$ cat config.mk
export PLATFORM = asap7
export DESIGN_NAME = apb_arbiter_master
export DESIGN_NICKNAME = d
export VERILOG_FILES = /design/src/rtl/apb_arbiter_master.sv
export SDC_FILE = /design/constraint.sdc
export NUM_CORES = 1
export LEC_CHECK = 0
export BUFFER_PORTS_ARGS = -buffer_cell BUFx4_ASAP7_75t_R
export CAP_MARGIN = 15
export CELL_PAD_IN_SITES_DETAIL_PLACEMENT = 2
export CELL_PAD_IN_SITES_GLOBAL_PLACEMENT = 2
export CORE_MARGIN = 1
export CORE_UTILIZATION = 31
export CORNER = TC
export CTS_BUF_LIST = BUFx4_ASAP7_75t_R
export CTS_CLUSTER_SIZE = 16
export DETAILED_ROUTE_END_ITERATION = 8
export HOLD_SLACK_MARGIN = 5.0
export PLACE_DENSITY_LB_ADDON = 0.1
export SYNTH_ARGS = -nofsm -noshare
export SYNTH_HDL_FRONTEND = slang
export SYNTH_SLANG_ARGS = --single-unit
export TNS_END_PERCENT = 20
$ cat constraint.sdc
# times in ps, capacitances in fF
create_clock -name pclk -period 266 [get_ports pclk]
set_input_delay 79.8 -clock pclk [delete_from_list [all_inputs] [get_ports pclk]]
set_output_delay 79.8 -clock pclk [all_outputs]
set_load 2 [all_outputs]
$ cat src/rtl/apb_arbiter_master.sv
// APB master shared by two requesters with round-robin arbitration.
// Each requester holds req until its one-cycle done pulse. One transfer
// runs at a time: IDLE -> SETUP -> ACCESS -> DONE -> IDLE.
// Optional ACCESS wait timeout: define APB_TIMEOUT_EN.
module apb_arbiter_master #(
  parameter int unsigned AWIDTH  = 4,
  parameter int unsigned DWIDTH  = 8,
  parameter int unsigned TIMEOUT = 15
) (
  input  logic              pclk,
  input  logic              presetn,
  input  logic              req_0,
  input  logic              wr_0,
  input  logic [AWIDTH-1:0] addr_0,
  input  logic [DWIDTH-1:0] wdata_0,
  input  logic              req_1,
  input  logic              wr_1,
  input  logic [AWIDTH-1:0] addr_1,
  input  logic [DWIDTH-1:0] wdata_1,
  output logic              done_0,
  output logic              done_1,
  output logic [DWIDTH-1:0] rdata,
  output logic              rerr,
  output logic              psel,
  output logic              penable,
  output logic              pwrite,
  output logic [AWIDTH-1:0] paddr,
  output logic [DWIDTH-1:0] pwdata,
  input  logic              pready,
  input  logic [DWIDTH-1:0] prdata,
  input  logic              pslverr
);

  typedef enum logic [1:0] {
    S_IDLE   = 2'd0,
    S_SETUP  = 2'd1,
    S_ACCESS = 2'd2,
    S_DONE   = 2'd3
  } state_e;

  // Elaboration guard on the timeout range
  if (TIMEOUT < 1 || TIMEOUT > 255) begin : g_bad_timeout
    $error("apb_arbiter_master: TIMEOUT must be in 1..255");
  end

  state_e state_q, state_d;

  logic              last_q, last_d;       // 1 = requester 1 was granted last
  logic              psel_q, psel_d;
  logic              penable_q, penable_d;
  logic              pwrite_q, pwrite_d;
  logic [AWIDTH-1:0] paddr_q, paddr_d;
  logic [DWIDTH-1:0] pwdata_q, pwdata_d;
  logic [DWIDTH-1:0] rdata_q, rdata_d;
  logic              rerr_q, rerr_d;
  logic              done0_q, done0_d;
  logic              done1_q, done1_d;

  logic grant_c;      // a grant is issued this cycle
  logic pick1_c;      // the grant goes to requester 1
  logic complete_c;   // slave completes the access this cycle
  logic timeout_c;    // access aborted by the wait limit this cycle

  // Round-robin pick: a lone request wins, a tie goes to the one not served last
  always_comb begin
    grant_c    = (state_q == S_IDLE) && (req_0 || req_1);
    pick1_c    = req_1 && (!req_0 || !last_q);
    complete_c = (state_q == S_ACCESS) && pready;
  end

`ifdef APB_TIMEOUT_EN
  logic [7:0] cnt_q, cnt_d;

  // Count ACCESS wait cycles; cleared on each new grant
  always_comb begin
    cnt_d     = cnt_q;
    timeout_c = 1'b0;
    if (grant_c) begin
      cnt_d = 8'd0;
    end else if ((state_q == S_ACCESS) && !pready) begin
      cnt_d     = cnt_q + 8'd1;
      timeout_c = (9'({1'b0, cnt_q}) + 9'd1) == 9'(TIMEOUT);
    end
  end

  // Wait counter register
  always_ff @(posedge pclk or negedge presetn) begin
    if (!presetn) cnt_q <= 8'd0;
    else          cnt_q <= cnt_d;
  end
`else
  assign timeout_c = 1'b0;
`endif

  // State register
  always_ff @(posedge pclk or negedge presetn) begin
    if (!presetn) state_q <= S_IDLE;
    else          state_q <= state_d;
  end

  // Next-state logic
  always_comb begin
    state_d = state_q;
    case (state_q)
      S_IDLE:   if (req_0 || req_1) state_d = S_SETUP;
      S_SETUP:  state_d = S_ACCESS;
      S_ACCESS: if (pready || timeout_c) state_d = S_DONE;
      S_DONE:   state_d = S_IDLE;
      default:  state_d = S_IDLE;
    endcase
  end

  // Output/datapath next values, registered below
  always_comb begin
    last_d    = last_q;
    pwrite_d  = pwrite_q;
    paddr_d   = paddr_q;
    pwdata_d  = pwdata_q;
    rdata_d   = rdata_q;
    rerr_d    = rerr_q;
    psel_d    = (state_d == S_SETUP) || (state_d == S_ACCESS);
    penable_d = (state_d == S_ACCESS);
    done0_d   = 1'b0;
    done1_d   = 1'b0;

    if (grant_c) begin
      last_d   = pick1_c;
      pwrite_d = pick1_c ? wr_1    : wr_0;
      paddr_d  = pick1_c ? addr_1  : addr_0;
      pwdata_d = pick1_c ? wdata_1 : wdata_0;
    end

    if (complete_c) begin
      rerr_d = pslverr;
      if (!pwrite_q) rdata_d = prdata;
    end else if (timeout_c) begin
      rerr_d = 1'b1;
    end

    if (state_d == S_DONE) begin
      done0_d = !last_q;
      done1_d = last_q;
    end
  end

  // Output and datapath registers
  always_ff @(posedge pclk or negedge presetn) begin
    if (!presetn) begin
      last_q    <= 1'b1;
      psel_q    <= 1'b0;
      penable_q <= 1'b0;
      pwrite_q  <= 1'b0;
      paddr_q   <= '0;
      pwdata_q  <= '0;
      rdata_q   <= '0;
      rerr_q    <= 1'b0;
      done0_q   <= 1'b0;
      done1_q   <= 1'b0;
    end else begin
      last_q    <= last_d;
      psel_q    <= psel_d;
      penable_q <= penable_d;
      pwrite_q  <= pwrite_d;
      paddr_q   <= paddr_d;
      pwdata_q  <= pwdata_d;
      rdata_q   <= rdata_d;
      rerr_q    <= rerr_d;
      done0_q   <= done0_d;
      done1_q   <= done1_d;
    end
  end

  assign psel    = psel_q;
  assign penable = penable_q;
  assign pwrite  = pwrite_q;
  assign paddr   = paddr_q;
  assign pwdata  = pwdata_q;
  assign rdata   = rdata_q;
  assign rerr    = rerr_q;
  assign done_0  = done0_q;
  assign done_1  = done1_q;

endmodule
Word-level counts from Yosys, hierarchy flattened
Index checks and enable logic that the tools add are counted.
{ "totals": {"ff_bits": 29, "out_inout_bits": 26, "wordCells": 37} }
{ "classes": {"n_eq_ne": 6, "n_mux": 9, "bitwise": 1, "reduce_logical": 10} }
{ "ops": {"columns": ["operator", "n"], "rows": [
  ["equality test 2 bit, second input constant", 4],
  ["2-to-1 mux 8 bit", 1],
  ["case mux 2 bit (4 select lines)", 1],
  ["equality test 2 x 1 -> 1 bit, second input constant", 2],
  ["2-to-1 mux 1 bit", 4],
  ["2-to-1 mux 2 bit", 2],
  ["2-to-1 mux 4 bit", 1],
  ["logical AND 1 bit", 3],
  ["logical OR 1 bit", 3],
  ["zero test 1 bit", 2],
  ["zero test 2 bit", 1],
  ["AND reduction 2 bit", 1],
  ["inverter 1 bit", 1]
]} }

Longest topological paths before layout
Gate-level depths: netlist of run 1.
{ "depth": {"ltp_word": 5, "mapped_depth": 5, "mapped_depth_nobuf": 4} }

Least setup slack after synthesis of run 1
Ideal clock, no wire load.
{ "synth_timing": {"path_kind": "register to register", "startpoint": "register pwrite_q, in the netlist pwrite", "endpoint": "register rdata_q[2], in the netlist rdata[2]", "setup_time_ps": 18.8, "arrival_ps": 192.5, "required_time_ps": 247.2, "setup_slack_ps": 54.7, "stages_incl_launch_ff": 6, "n_path_buf": 1, "synth_period_minus_slack_ps": 211.3, "cell_sequence": "DFFASRHQNx1 > INVx4 > OR4x1 > BUFx6f > NAND2x1 > OA21x2"} }
{ "synth_between": {"elab_chain_len": 2} }
{ "synth_lines": {"columns": ["item", "line", "text"], "rows": [
  ["start, declared", "51", "logic pwrite_q, pwrite_d;"],
  ["start signal, assigned", "163", "pwrite_q <= pwrite_d;"],
  ["inverter 1 bit (no source line)", null, null],
  ["AND reduction 2 bit (no source line)", null, null],
  ["end signal, assigned", "166", "rdata_q <= rdata_d;"],
  ["end, declared", "54", "logic [DWIDTH-1:0] rdata_q, rdata_d;"]
]} }
No other way between the ends.
A chain may end at the register's enable or synchronous reset.

Worst setup path in the final report of run 1
{ "layout_timing": {"startpoint": "register pwrite_q, in the netlist pwrite", "endpoint": "output pwrite"} }
{ "layout_lines": {"columns": ["item", "line", "text"], "rows": [
  ["end, declared", "26", "output logic pwrite,"]
]} }
No word-level cell between the ends.

==> impl_metrics.py, run 1 <==
metrics = {
    "drt": {
        "wl_per_cell_um": 1.78,
        "wirelength_um": 523,
        "viasPerCell": 5.43,
        "ant_nets": 0,
        "drt_iter0_drc": 23,
        "drtPass1Iterations": 3,
        "vias": 1597,
        "drc": 0,
    },
    "sta": {
        "min_period_ps": 246,
        "fmax_mhz": 4070,
        "relSlewSlack_pct": 65.7,
        "fin_tns_setup_ps": 0,
        "setup_viol_count_final": 0,
        "finalMaxSlewViolations": 0,
        "skew_ps": 2.76,
        "rsz0062_at_grt": "no",
        "hold_viol": 0,
        "min_period_over_period_pct": 92.4,
        "whs_ps": 34.2,
        "max_slew.worst_pin.slew_ps": 110,
    },
    "outcome": {
        "status": "completed",
    },
    "clocking": {
        "cts-htree-levels": 2,
        "cts-root-buf": "BUFx4",
        "cts_buffers": 5,
        "cts_tree": "done",
        "cts_buffer_depth": 2,
        "cts.repair.resized": 0,
        "clock-sinks": 29,
        "clk_latency_ps": 53,
        "hold_buffers": 0,
        "post-cts-setup-buffer-count": 0,
        "clk_pin_slew_ps": 19,
    },
    "floorplan": {
        "initial_core_util_pct": 32.3,
        "dieHeight_um": 10.1,
        "rows": 29,
        "floorplan.die_area_um2": 103,
        "die_x_um": 10.1,
        "ios": 66,
        "coreArea_um2": 63.4,
    },
    "logic_synthesis": {
        "ys_types": 20,
        "synth.avg_cell_area_um2": 0.147,
        "ys.warnings.count": 1,
        "yosysSeqAreaShare_pct": 53.6,
        "synthCells": 140,
        "synth_area_um2": 20.5,
        "synth_seq_cells": 29,
    },
    "worst_setup_path": {
        "cp.required_ps": 186,
        "endpoint": "pwrite",
        "reg2reg_depth": 4,
        "slowest_delay_ps": 73,
        "endpoint_kind": "output pin",
        "cp.arrival_ps": 166,
        "r2r_end": "rdata[0]",
        "critPathSlowestCell": "DFFASRHQNx1",
        "start_kind": "flip-flop",
        "crit_cells": 2,
        "cp-startpoint": "pwrite",
        "r2r-start": "state_q[1]",
        "path_cells": "INVx4, BUFx4",
        "ff2ff_setup_slack_ps": 37,
        "crit_path_max_fanout": 3,
        "critical_path_class": "flip-flop to output pin",
        "critPathBufInv": 2,
        "cp_top_family": "flip-flops",
    },
    "pwr": {
        "total_power_mw": 0.697,
        "vdd_ir_drop_max_uv": 3820,
        "power_density_mw_per_mm2": 23000,
        "leakagePower_nw": 21.6,
    },
    "flow_run": {
        "maxCapViolCount": 0,
    },
    "global_route": {
        "grt_pass1_vias": 1780,
        "grt_pass1_wl_um": 844,
        "gr-total-overflow": 0,
        "grt_max_degree": 30,
        "track_usage_pct": 6.73,
    },
    "finish": {
        "seqCellArea_um2": 11.0,
        "diodes": 0,
        "multi_input_area_um2": 7.46,
        "drive_gt1_share_pct": 49.2,
        "final_common_cell": "BUFx4",
        "area_growth_syn_to_layout_pct": 47.5,
        "final_cell_mix": "BUFx4, INVx1, DFFASRHQNx1, TIEHIx1, AO21x1",
        "fillCellCount": 432,
        "nets": 275,
        "fin_area_um2": 30.3,
    },
    "hold_path": {
        "hold_class": "input port to async pin",
    },
    "placement": {
        "hpwl_um": 413,
        "gp_congestion": 0.535,
        "io_buffers": 65,
        "placed_area_um2": 29.5,
    },
}
metal layers:
| metal | vias to the layer above | share of wire [%] | wire (um) | global-route usage [%] |
|---|---|---|---|---|
| M7 | - | 0 | 0 | 0 |
| M6 | 0 | 0 | 0 | 0 |
| M5 | 0 | 7.6 | 40 | 3.38 |
| M4 | 38 | 9.6 | 50 | 3.61 |
| M3 | 91 | 48 | 250 | 13.8 |
| M2 | 861 | 35 | 182 | 12.2 |
| M1 | 607 | - | - | - |
report_power, final:
part | leakage [nW] | switching [mW] | internal [mW]
clock | 0.819 | 0.0446 | 0.0423
sequential | 5.10 | 0.0296 | 0.217
combinational | 15.7 | 0.159 | 0.205
total | 21.6 | 0.233 | 0.464
how the worst min path moves through the flow:
stage | to | depth (start not counted) | slack [ps]
finish | paddr[2] | 1 | 34
floorplan | last_q | 0 | 53
global route | paddr[2] | 1 | 34
CTS | pwdata[6] | 1 | 36
global placement | rdata[0] | 2 | 70
detailed placement | rdata[0] | 2 | 72
state kept, by name, summed over array words and instances (netlist names):
| register | count |
|---|---|
| pwrite | 1 |
| psel | 1 |
| done_1 | 1 |
| penable | 1 |
| paddr | 4 |
| state_q | 2 |
| last_q | 1 |
| pwdata | 8 |
| rerr | 1 |
| done_0 | 1 |
| rdata | 8 |
cell families after synthesis:
family	share of synthesized area [%]
xor+xnor	0.782
simple gates	13.6
other cells	0.213
buf+inv	9.81
flops	53.6
compound gates	22.0
synthesized netlist by cell type:
master / count / area share, %
AND3x1: 9 / 3.8
INVx1: 30 / 6.4
AND2x2: 16 / 6.8
DFFASRHQNx1: 29 / 54
AO21x1: 18 / 7.7
AND2x4: 1 / 0.71
OR4x1: 1 / 0.50
OR2x2: 2 / 0.85
BUFx3: 2 / 0.85
AO21x2: 5 / 2.5
XOR2x2: 1 / 0.78
OA21x2: 3 / 1.5
NOR2x1: 1 / 0.43
TIEHIx1: 1 / 0.21
BUFx6f: 2 / 1.4
NAND2x1: 1 / 0.43
OA22x2: 13 / 9.2
INVx4: 1 / 0.43
OAI21x1: 2 / 1.1
BUFx2: 2 / 0.71
final cells by class:
| type | instances | share of cell area (%) |
|---|---|---|
| Timing Repair Buffer | 66 | 22.2 |
| Clock inverter | 2 | 0.385 |
| Clock buffer | 6 | 2.02 |
| Inverter | 31 | 4.62 |
| Multi-Input combinational cell | 73 | 24.7 |
| Tie cell | 29 | 4.19 |
| Tap cell | 58 | 5.59 |
| Sequential cell | 29 | 36.3 |
per-stage QoR:
stage / utilization (%) / setup slack, ps / cells
floorplan: - / 54.7 / 168
global placement: 46.6 / 28.0 / 286
detailed placement: 46.6 / 24.1 / 286
CTS: 47.7 / 18.5 / 294
global route: 47.7 / 14.9 / 294
finish: 47.7 / 20.2 / 294
worst register-to-register path, stage delays in order (launching register included):
cell,delay (ps)
DFFASRHQNx1,79
INVx1,21
AND3x1,62
AND3x1,35
AO21x1,17
(Power assumes the default switching activity.)
==> run 2: changes to the inputs <==
--- a/config.mk
+++ b/config.mk
@@ -5,16 +5,16 @@
 export SDC_FILE = /design/constraint.sdc
 export NUM_CORES = 1
 export LEC_CHECK = 0
-export BUFFER_PORTS_ARGS = -buffer_cell BUFx4_ASAP7_75t_R
 export CAP_MARGIN = 15
 export CELL_PAD_IN_SITES_DETAIL_PLACEMENT = 2
 export CELL_PAD_IN_SITES_GLOBAL_PLACEMENT = 2
 export CORE_MARGIN = 1
-export CORE_UTILIZATION = 31
+export CORE_UTILIZATION = 40
 export CORNER = TC
 export CTS_BUF_LIST = BUFx4_ASAP7_75t_R
 export CTS_CLUSTER_SIZE = 16
 export DETAILED_ROUTE_END_ITERATION = 8
+export DONT_BUFFER_PORTS = 1
 export HOLD_SLACK_MARGIN = 5.0
 export PLACE_DENSITY_LB_ADDON = 0.1
 export SYNTH_ARGS = -nofsm -noshare
==> run 2 against run 1 <==
Net effect:
- via count fell by 15%
- wire length fell by 12%
- flip-flop and latch count did not move
- cell area fell by 22%
- register-to-register slack improved by 2 ps
- critical path depth rose by 2
- setup slack improved by 18 ps
- highest routed layer unchanged
==> impl_metrics.py, run 2 (synthesis gave the netlist of run 1 again) <==
metrics = {
    "outcome": {
        "status": "completed",
    },
    "sta": {
        "max_slew.worst_pin.slew_ps": 125,
        "hold_viol": 0,
        "min_period_ps": 228,
        "relSlewSlack_pct": 60.9,
        "rsz0062_at_grt": "no",
        "skew_ps": 1.98,
        "fmax_mhz": 4390,
        "fin_tns_setup_ps": 0,
        "setup_viol_count_final": 0,
        "finalMaxSlewViolations": 0,
        "min_period_over_period_pct": 85.6,
    },
    "finish": {
        "nets": 211,
        "drive_gt1_share_pct": 29.8,
        "diodes": 0,
        "area_growth_syn_to_layout_pct": 14.4,
        "final_cell_mix": "INVx1, DFFASRHQNx1, TIEHIx1",
        "final_common_cell": "INVx1",
    },
    "pwr": {
        "leakagePower_nw": 13.5,
        "vdd_ir_drop_max_uv": 3710,
        "power_density_mw_per_mm2": 25000,
        "total_power_mw": 0.588,
    },
    "flow_run": {
        "maxCapViolCount": 0,
    },
    "global_route": {
        "gr-total-overflow": 0,
        "grt_pass1_wl_um": 723,
        "grt_max_degree": 30,
        "grt_pass1_vias": 1422,
        "track_usage_pct": 7.08,
    },
    "drt": {
        "wirelength_um": 461,
        "vias": 1353,
        "wl_per_cell_um": 2.07,
        "drt_iter0_drc": 16,
        "drtPass1Iterations": 2,
        "ant_nets": 0,
        "drc": 0,
        "viasPerCell": 6.07,
    },
    "worst_setup_path": {
        "critical_path_class": "flip-flop to flip-flop",
        "cp.required_ps": 302,
        "crit_path_max_fanout": 12,
        "start_kind": "flip-flop",
        "endpoint_kind": "flip-flop",
        "ff2ff_setup_slack_ps": 38,
        "cp.arrival_ps": 264,
    },
    "floorplan": {
        "floorplan.die_area_um2": 83.9,
        "die_x_um": 9.16,
        "rows": 26,
        "initial_core_util_pct": 41.0,
        "ios": 66,
        "coreArea_um2": 50.0,
        "dieHeight_um": 9.16,
    },
    "clocking": {
        "clock-sinks": 29,
        "cts_buffer_depth": 2,
        "clk_latency_ps": 53,
        "cts-root-buf": "BUFx4",
        "clk_pin_slew_ps": 18,
        "cts_tree": "done",
        "cts-htree-levels": 2,
        "cts_buffers": 5,
    },
    "hold_path": {
        "hold_class": "input port to flip-flop",
    },
    "placement": {
        "gp_congestion": 0.534,
        "io_buffers": 0,
        "hpwl_um": 353,
    },
}
## run 2: changes by cell type in the layout (fill, tap and decap cells not counted), sizes merged
cell | previous run | this run
BUF | 72 | 8
INV | 33 | 32
## run 2: final timing paths
kind                       startpoint         to  depth (start not counted)
max                        state_q[1]   rdata[6]                          4
min                           pslverr       rerr                          1
min in group asynchronous     presetn  pwdata[6]                          1
min reg2reg                  rdata[2]   rdata[2]                          2
max reg2reg                state_q[1]   rdata[6]                          4
max in group asynchronous     presetn     last_q                          1
## run 2: routing by layer
metal / GRT usage [%] / wire (um) / vias to the layer above
M5: 4.05 / 40 / 0
M7: 0 / 0 / -
M1: - / - / 478
M6: 0 / 0 / 0
M3: 13.9 / 219 / 119
M2: 12.1 / 137 / 715
M4: 4.84 / 64 / 41
## run 2: report_power, final
group          switching [mW]  leakage [nW]  internal (mW)  total [mW]
Clock                  0.0415         0.767         0.0414      0.0829
Sequential             0.0299          5.10          0.217       0.247
Combinational           0.142          7.60          0.116       0.258
Total                   0.214          13.5          0.374       0.588
## run 2: cell type report
type,count,area (um^2)
inverters,31,1.40
clock inverters,1,0.0583
flip-flops and latches,29,11.0
well taps,52,1.52
multi-input cells,73,7.46
clock buffers,6,0.612
tie cells,29,1.27
fillers,343,26.6
repair buffers,2,0.160
## run 2: repair_timing
| action | in CTS | in global routing |
|---|---|---|
| setup endpoints to repair | 0 | 0 |
| hold buffers | 1 | 0 |
| hold endpoints to repair | 29 | 0 |
| setup buffers | 0 | 0 |
| gates resized for setup | 0 | 0 |
## run 2: per-stage QoR
| stage | instances | util (%) | setup WS [ps] | hold slack [ps] | instance area, um^2 |
|---|---|---|---|---|---|
| 4_1_cts | 223 | 46.9 | 36.7 | 29.1 | 23.5 |
| 3_3_place_gp | 215 | 45.4 | 48.0 | 56.8 | 22.7 |
| 6_report | 223 | 46.9 | 38.2 | 29.8 | 23.5 |
| 5_1_grt | 223 | 46.9 | 31.2 | 27.0 | 23.5 |
| 3_5_place_dp | 215 | 45.4 | 39.6 | 57.6 | 22.7 |
| 2_1_floorplan | 168 | - | 54.7 | 53.1 | 21.7 |
## run 2: critical path, stage by stage (launching register included)
cell and delay [ps]:
DFFASRHQNx1 78, INVx1 21, AND3x1 61, AND3x1 34
AO21x2 17
==> run 3: changes to the inputs <==
--- a/config.mk
+++ b/config.mk
@@ -5,11 +5,12 @@
 export SDC_FILE = /design/constraint.sdc
 export NUM_CORES = 1
 export LEC_CHECK = 0
+export ABC_AREA = 1
 export CAP_MARGIN = 15
 export CELL_PAD_IN_SITES_DETAIL_PLACEMENT = 2
 export CELL_PAD_IN_SITES_GLOBAL_PLACEMENT = 2
 export CORE_MARGIN = 1
-export CORE_UTILIZATION = 40
+export CORE_UTILIZATION = 41
 export CORNER = TC
 export CTS_BUF_LIST = BUFx4_ASAP7_75t_R
 export CTS_CLUSTER_SIZE = 16
==> run 3 against run 2 <==
Net effect:
- non-clock buffer count rose by 4
- register-to-register slack better by 8 ps
- via count increased by 6.5%
- highest routed layer unchanged
==> impl_metrics.py, run 3 <==
metrics = {
    "logic_synthesis": {
        "synth_seq_cells": 29,
        "synth.area.top_cells": "DFFASRHQNx1, OAI21x1, NOR2x1, INVx1, NOR3x1",
        "yosysSeqAreaShare_pct": 46.3,
        "synthCells": 162,
        "synth_area_leader_cell": "DFFASRHQNx1",
        "synth_area_um2": 23.8,
        "synthTopCellsByCount": "OAI21x1, INVx1, DFFASRHQNx1, NOR2x1, AOI21x1",
        "ys_types": 17,
        "yosys.area.top_type_share_pct": 46.3,
        "synth.avg_cell_area_um2": 0.147,
        "ys_async_sr_fraction_pct": 100,
        "ys.warnings.count": 1,
        "synth.most_common_cell": "OAI21x1",
        "synth_flop_cell": "DFFASRHQNx1",
    },
    "global_route": {
        "gr-total-overflow": 0,
        "track_usage_pct": 7.05,
        "grt_pass1_wl_um": 786,
        "grt_pass1_vias": 1557,
        "grt_max_degree": 30,
    },
    "sta": {
        "hold_viol": 0,
        "fmax_mhz": 4150,
        "min_period_ps": 241,
        "min_period_over_period_pct": 90.6,
        "setup_viol_count_final": 0,
        "rsz0062_at_grt": "no",
        "whs_ps": 27.8,
        "max_slew.worst_pin.slew_ps": 127,
        "fin_tns_setup_ps": 0,
        "finalMaxSlewViolations": 0,
        "skew_ps": 2.39,
        "relSlewSlack_pct": 60.4,
    },
    "finish": {
        "nets": 236,
        "diodes": 0,
        "final_cell_mix": "OAI21x1, INVx1, DFFASRHQNx1, TIEHIx1, NOR2x1",
        "area_growth_syn_to_layout_pct": 13.6,
        "drive_gt1_share_pct": 9.69,
        "layoutNonFillerInstCount": 250,
        "final_common_cell": "OAI21x1",
    },
    "clocking": {
        "clk_pin_slew_ps": 19,
        "cts-root-buf": "BUFx4",
        "cts_buffers": 5,
        "cts_buffer_depth": 2,
        "cts_tree": "done",
        "clock-sinks": 29,
        "clk_latency_ps": 52,
        "cts-htree-levels": 2,
    },
    "outcome": {
        "status": "completed",
    },
    "placement": {
        "io_buffers": 0,
        "post-place-cells": 242,
        "hpwl_um": 393,
        "gp_congestion": 0.544,
    },
    "floorplan": {
        "ios": 66,
        "coreArea_um2": 55.1,
        "die_x_um": 9.61,
        "floorplan.die_area_um2": 92.4,
        "initial_core_util_pct": 43.1,
        "dieHeight_um": 9.61,
        "rows": 27,
    },
    "pwr": {
        "vdd_ir_drop_max_uv": 4010,
        "leakagePower_nw": 14.1,
        "p_switching_mw": 0.309,
        "switching_share_pct": 46.3,
        "p_clk_share_pct": 12.6,
        "combPwrFrac_pct": 49.9,
        "total_power_mw": 0.666,
        "p_int_mw": 0.358,
        "power_density_mw_per_mm2": 24700,
        "seq_power_share_pct": 37.5,
    },
    "worst_setup_path": {
        "cp.required_ps": 186,
        "critical_path_class": "flip-flop to output pin",
        "path_cells": "INVx2",
        "start_kind": "flip-flop",
        "r2r-start": "state_q[1]",
        "cp.arrival_ps": 161,
        "endpoint_kind": "output pin",
        "cp_top_family": "flip-flops",
        "crit_path_max_fanout": 10,
        "cp-startpoint": "pwrite",
        "slowest_delay_ps": 66,
        "critPathSlowestCell": "DFFASRHQNx1",
        "critPathBufInv": 1,
    },
    "hold_path": {
        "hold_class": "input port to flip-flop",
        "min-delay-start": "pslverr",
    },
    "drt": {
        "vias": 1441,
        "wl_per_cell_um": 1.94,
        "drc": 0,
        "drtPass1Iterations": 3,
        "ant_nets": 0,
        "viasPerCell": 5.76,
        "wirelength_um": 486,
        "drt_iter0_drc": 19,
    },
    "flow_run": {
        "maxCapViolCount": 0,
    },
}
## run 3: cell count changes after synthesis, sizes merged, moves of 2 or more
cell	before	now
AND2	17	0
AND3	9	0
AO21	23	1
AOI21	0	10
NAND2	1	3
NOR2	1	28
NOR3	0	8
OA21	3	0
OA22	13	0
OAI21	2	41
OR2	2	0
## run 3: path summary, 6_finish.rpt
kind / slack (ps) / end / cells after the start
setup / recovery: 25 / pwrite / 1
hold / removal: 28 / rerr / 2
setup reg to reg: 46 / rdata[2] / 5
hold reg to reg: 58 / rerr / 1
max in group asynchronous: 163 / last_q / 1
min in group asynchronous: 46 / pwdata[4] / 1
## run 3: power groups by stage
| stage | registers [mW] | logic, mW | clock network [mW] |
|---|---|---|---|
| global route | 0.254 | 0.356 | 0.0899 |
| floorplan | 0.250 | 0.308 | 0 |
| global placement | 0.253 | 0.327 | 0 |
| CTS | 0.251 | 0.340 | 0.0853 |
| detailed placement | 0.254 | 0.336 | 0 |
| finish | 0.250 | 0.333 | 0.0841 |
## run 3: worst register-to-register path, stage by stage (launching register included)
cell and delay (ps):
DFFASRHQNx1 76, INVx1 28, NAND2x1 15, NOR2x1 47
AOI21x1 22, NOR2x1 15
## run 3: per-stage QoR
step           worst slack [ps]  area (um^2)  utilization [%]
6_report                   24.9         27.0             48.9
5_1_grt                    17.5         27.0             48.9
4_1_cts                    23.8         27.0             48.9
3_5_place_dp               42.1         26.2             47.6
3_3_place_gp               50.2         26.2             47.6
2_1_floorplan              43.3         25.0                -
## run 3: kinds of logic after synthesis
logic type,share of synthesized area [%]
AO/OA/AOI/OAI,25.4
XOR/XNOR,0.675
buffers and inverters,9.21
flip-flops,46.3
other,0.184
AND/OR/NAND/NOR,18.2
## run 3: layout make-up
cell class	instances	area (um^2)
Fill cell	378	28.1
Clock inverter	1	0.0583
Sequential cell	29	11.0
Tap cell	54	1.57
Multi-Input combinational cell	93	10.5
Clock buffer	6	0.612
Tie cell	29	1.27
Timing Repair Buffer	6	0.510
Inverter	32	1.43
## run 3: metal layers
| layer | track usage (%) | routed length [um] | vias up |
|---|---|---|---|
| M6 | 0 | 0 | 0 |
| M4 | 3.92 | 55 | 34 |
| M1 | - | - | 544 |
| M5 | 3.76 | 48 | 0 |
| M2 | 13.4 | 160 | 776 |
| M3 | 13.8 | 222 | 87 |
| M7 | 0 | 0 | - |
## run 3: repair_timing
item                                   CTS  global route
hold buffers                             1             0
endpoints found under the hold margin   29             0
gates resized for setup                  0             0
setup buffers                            0             0
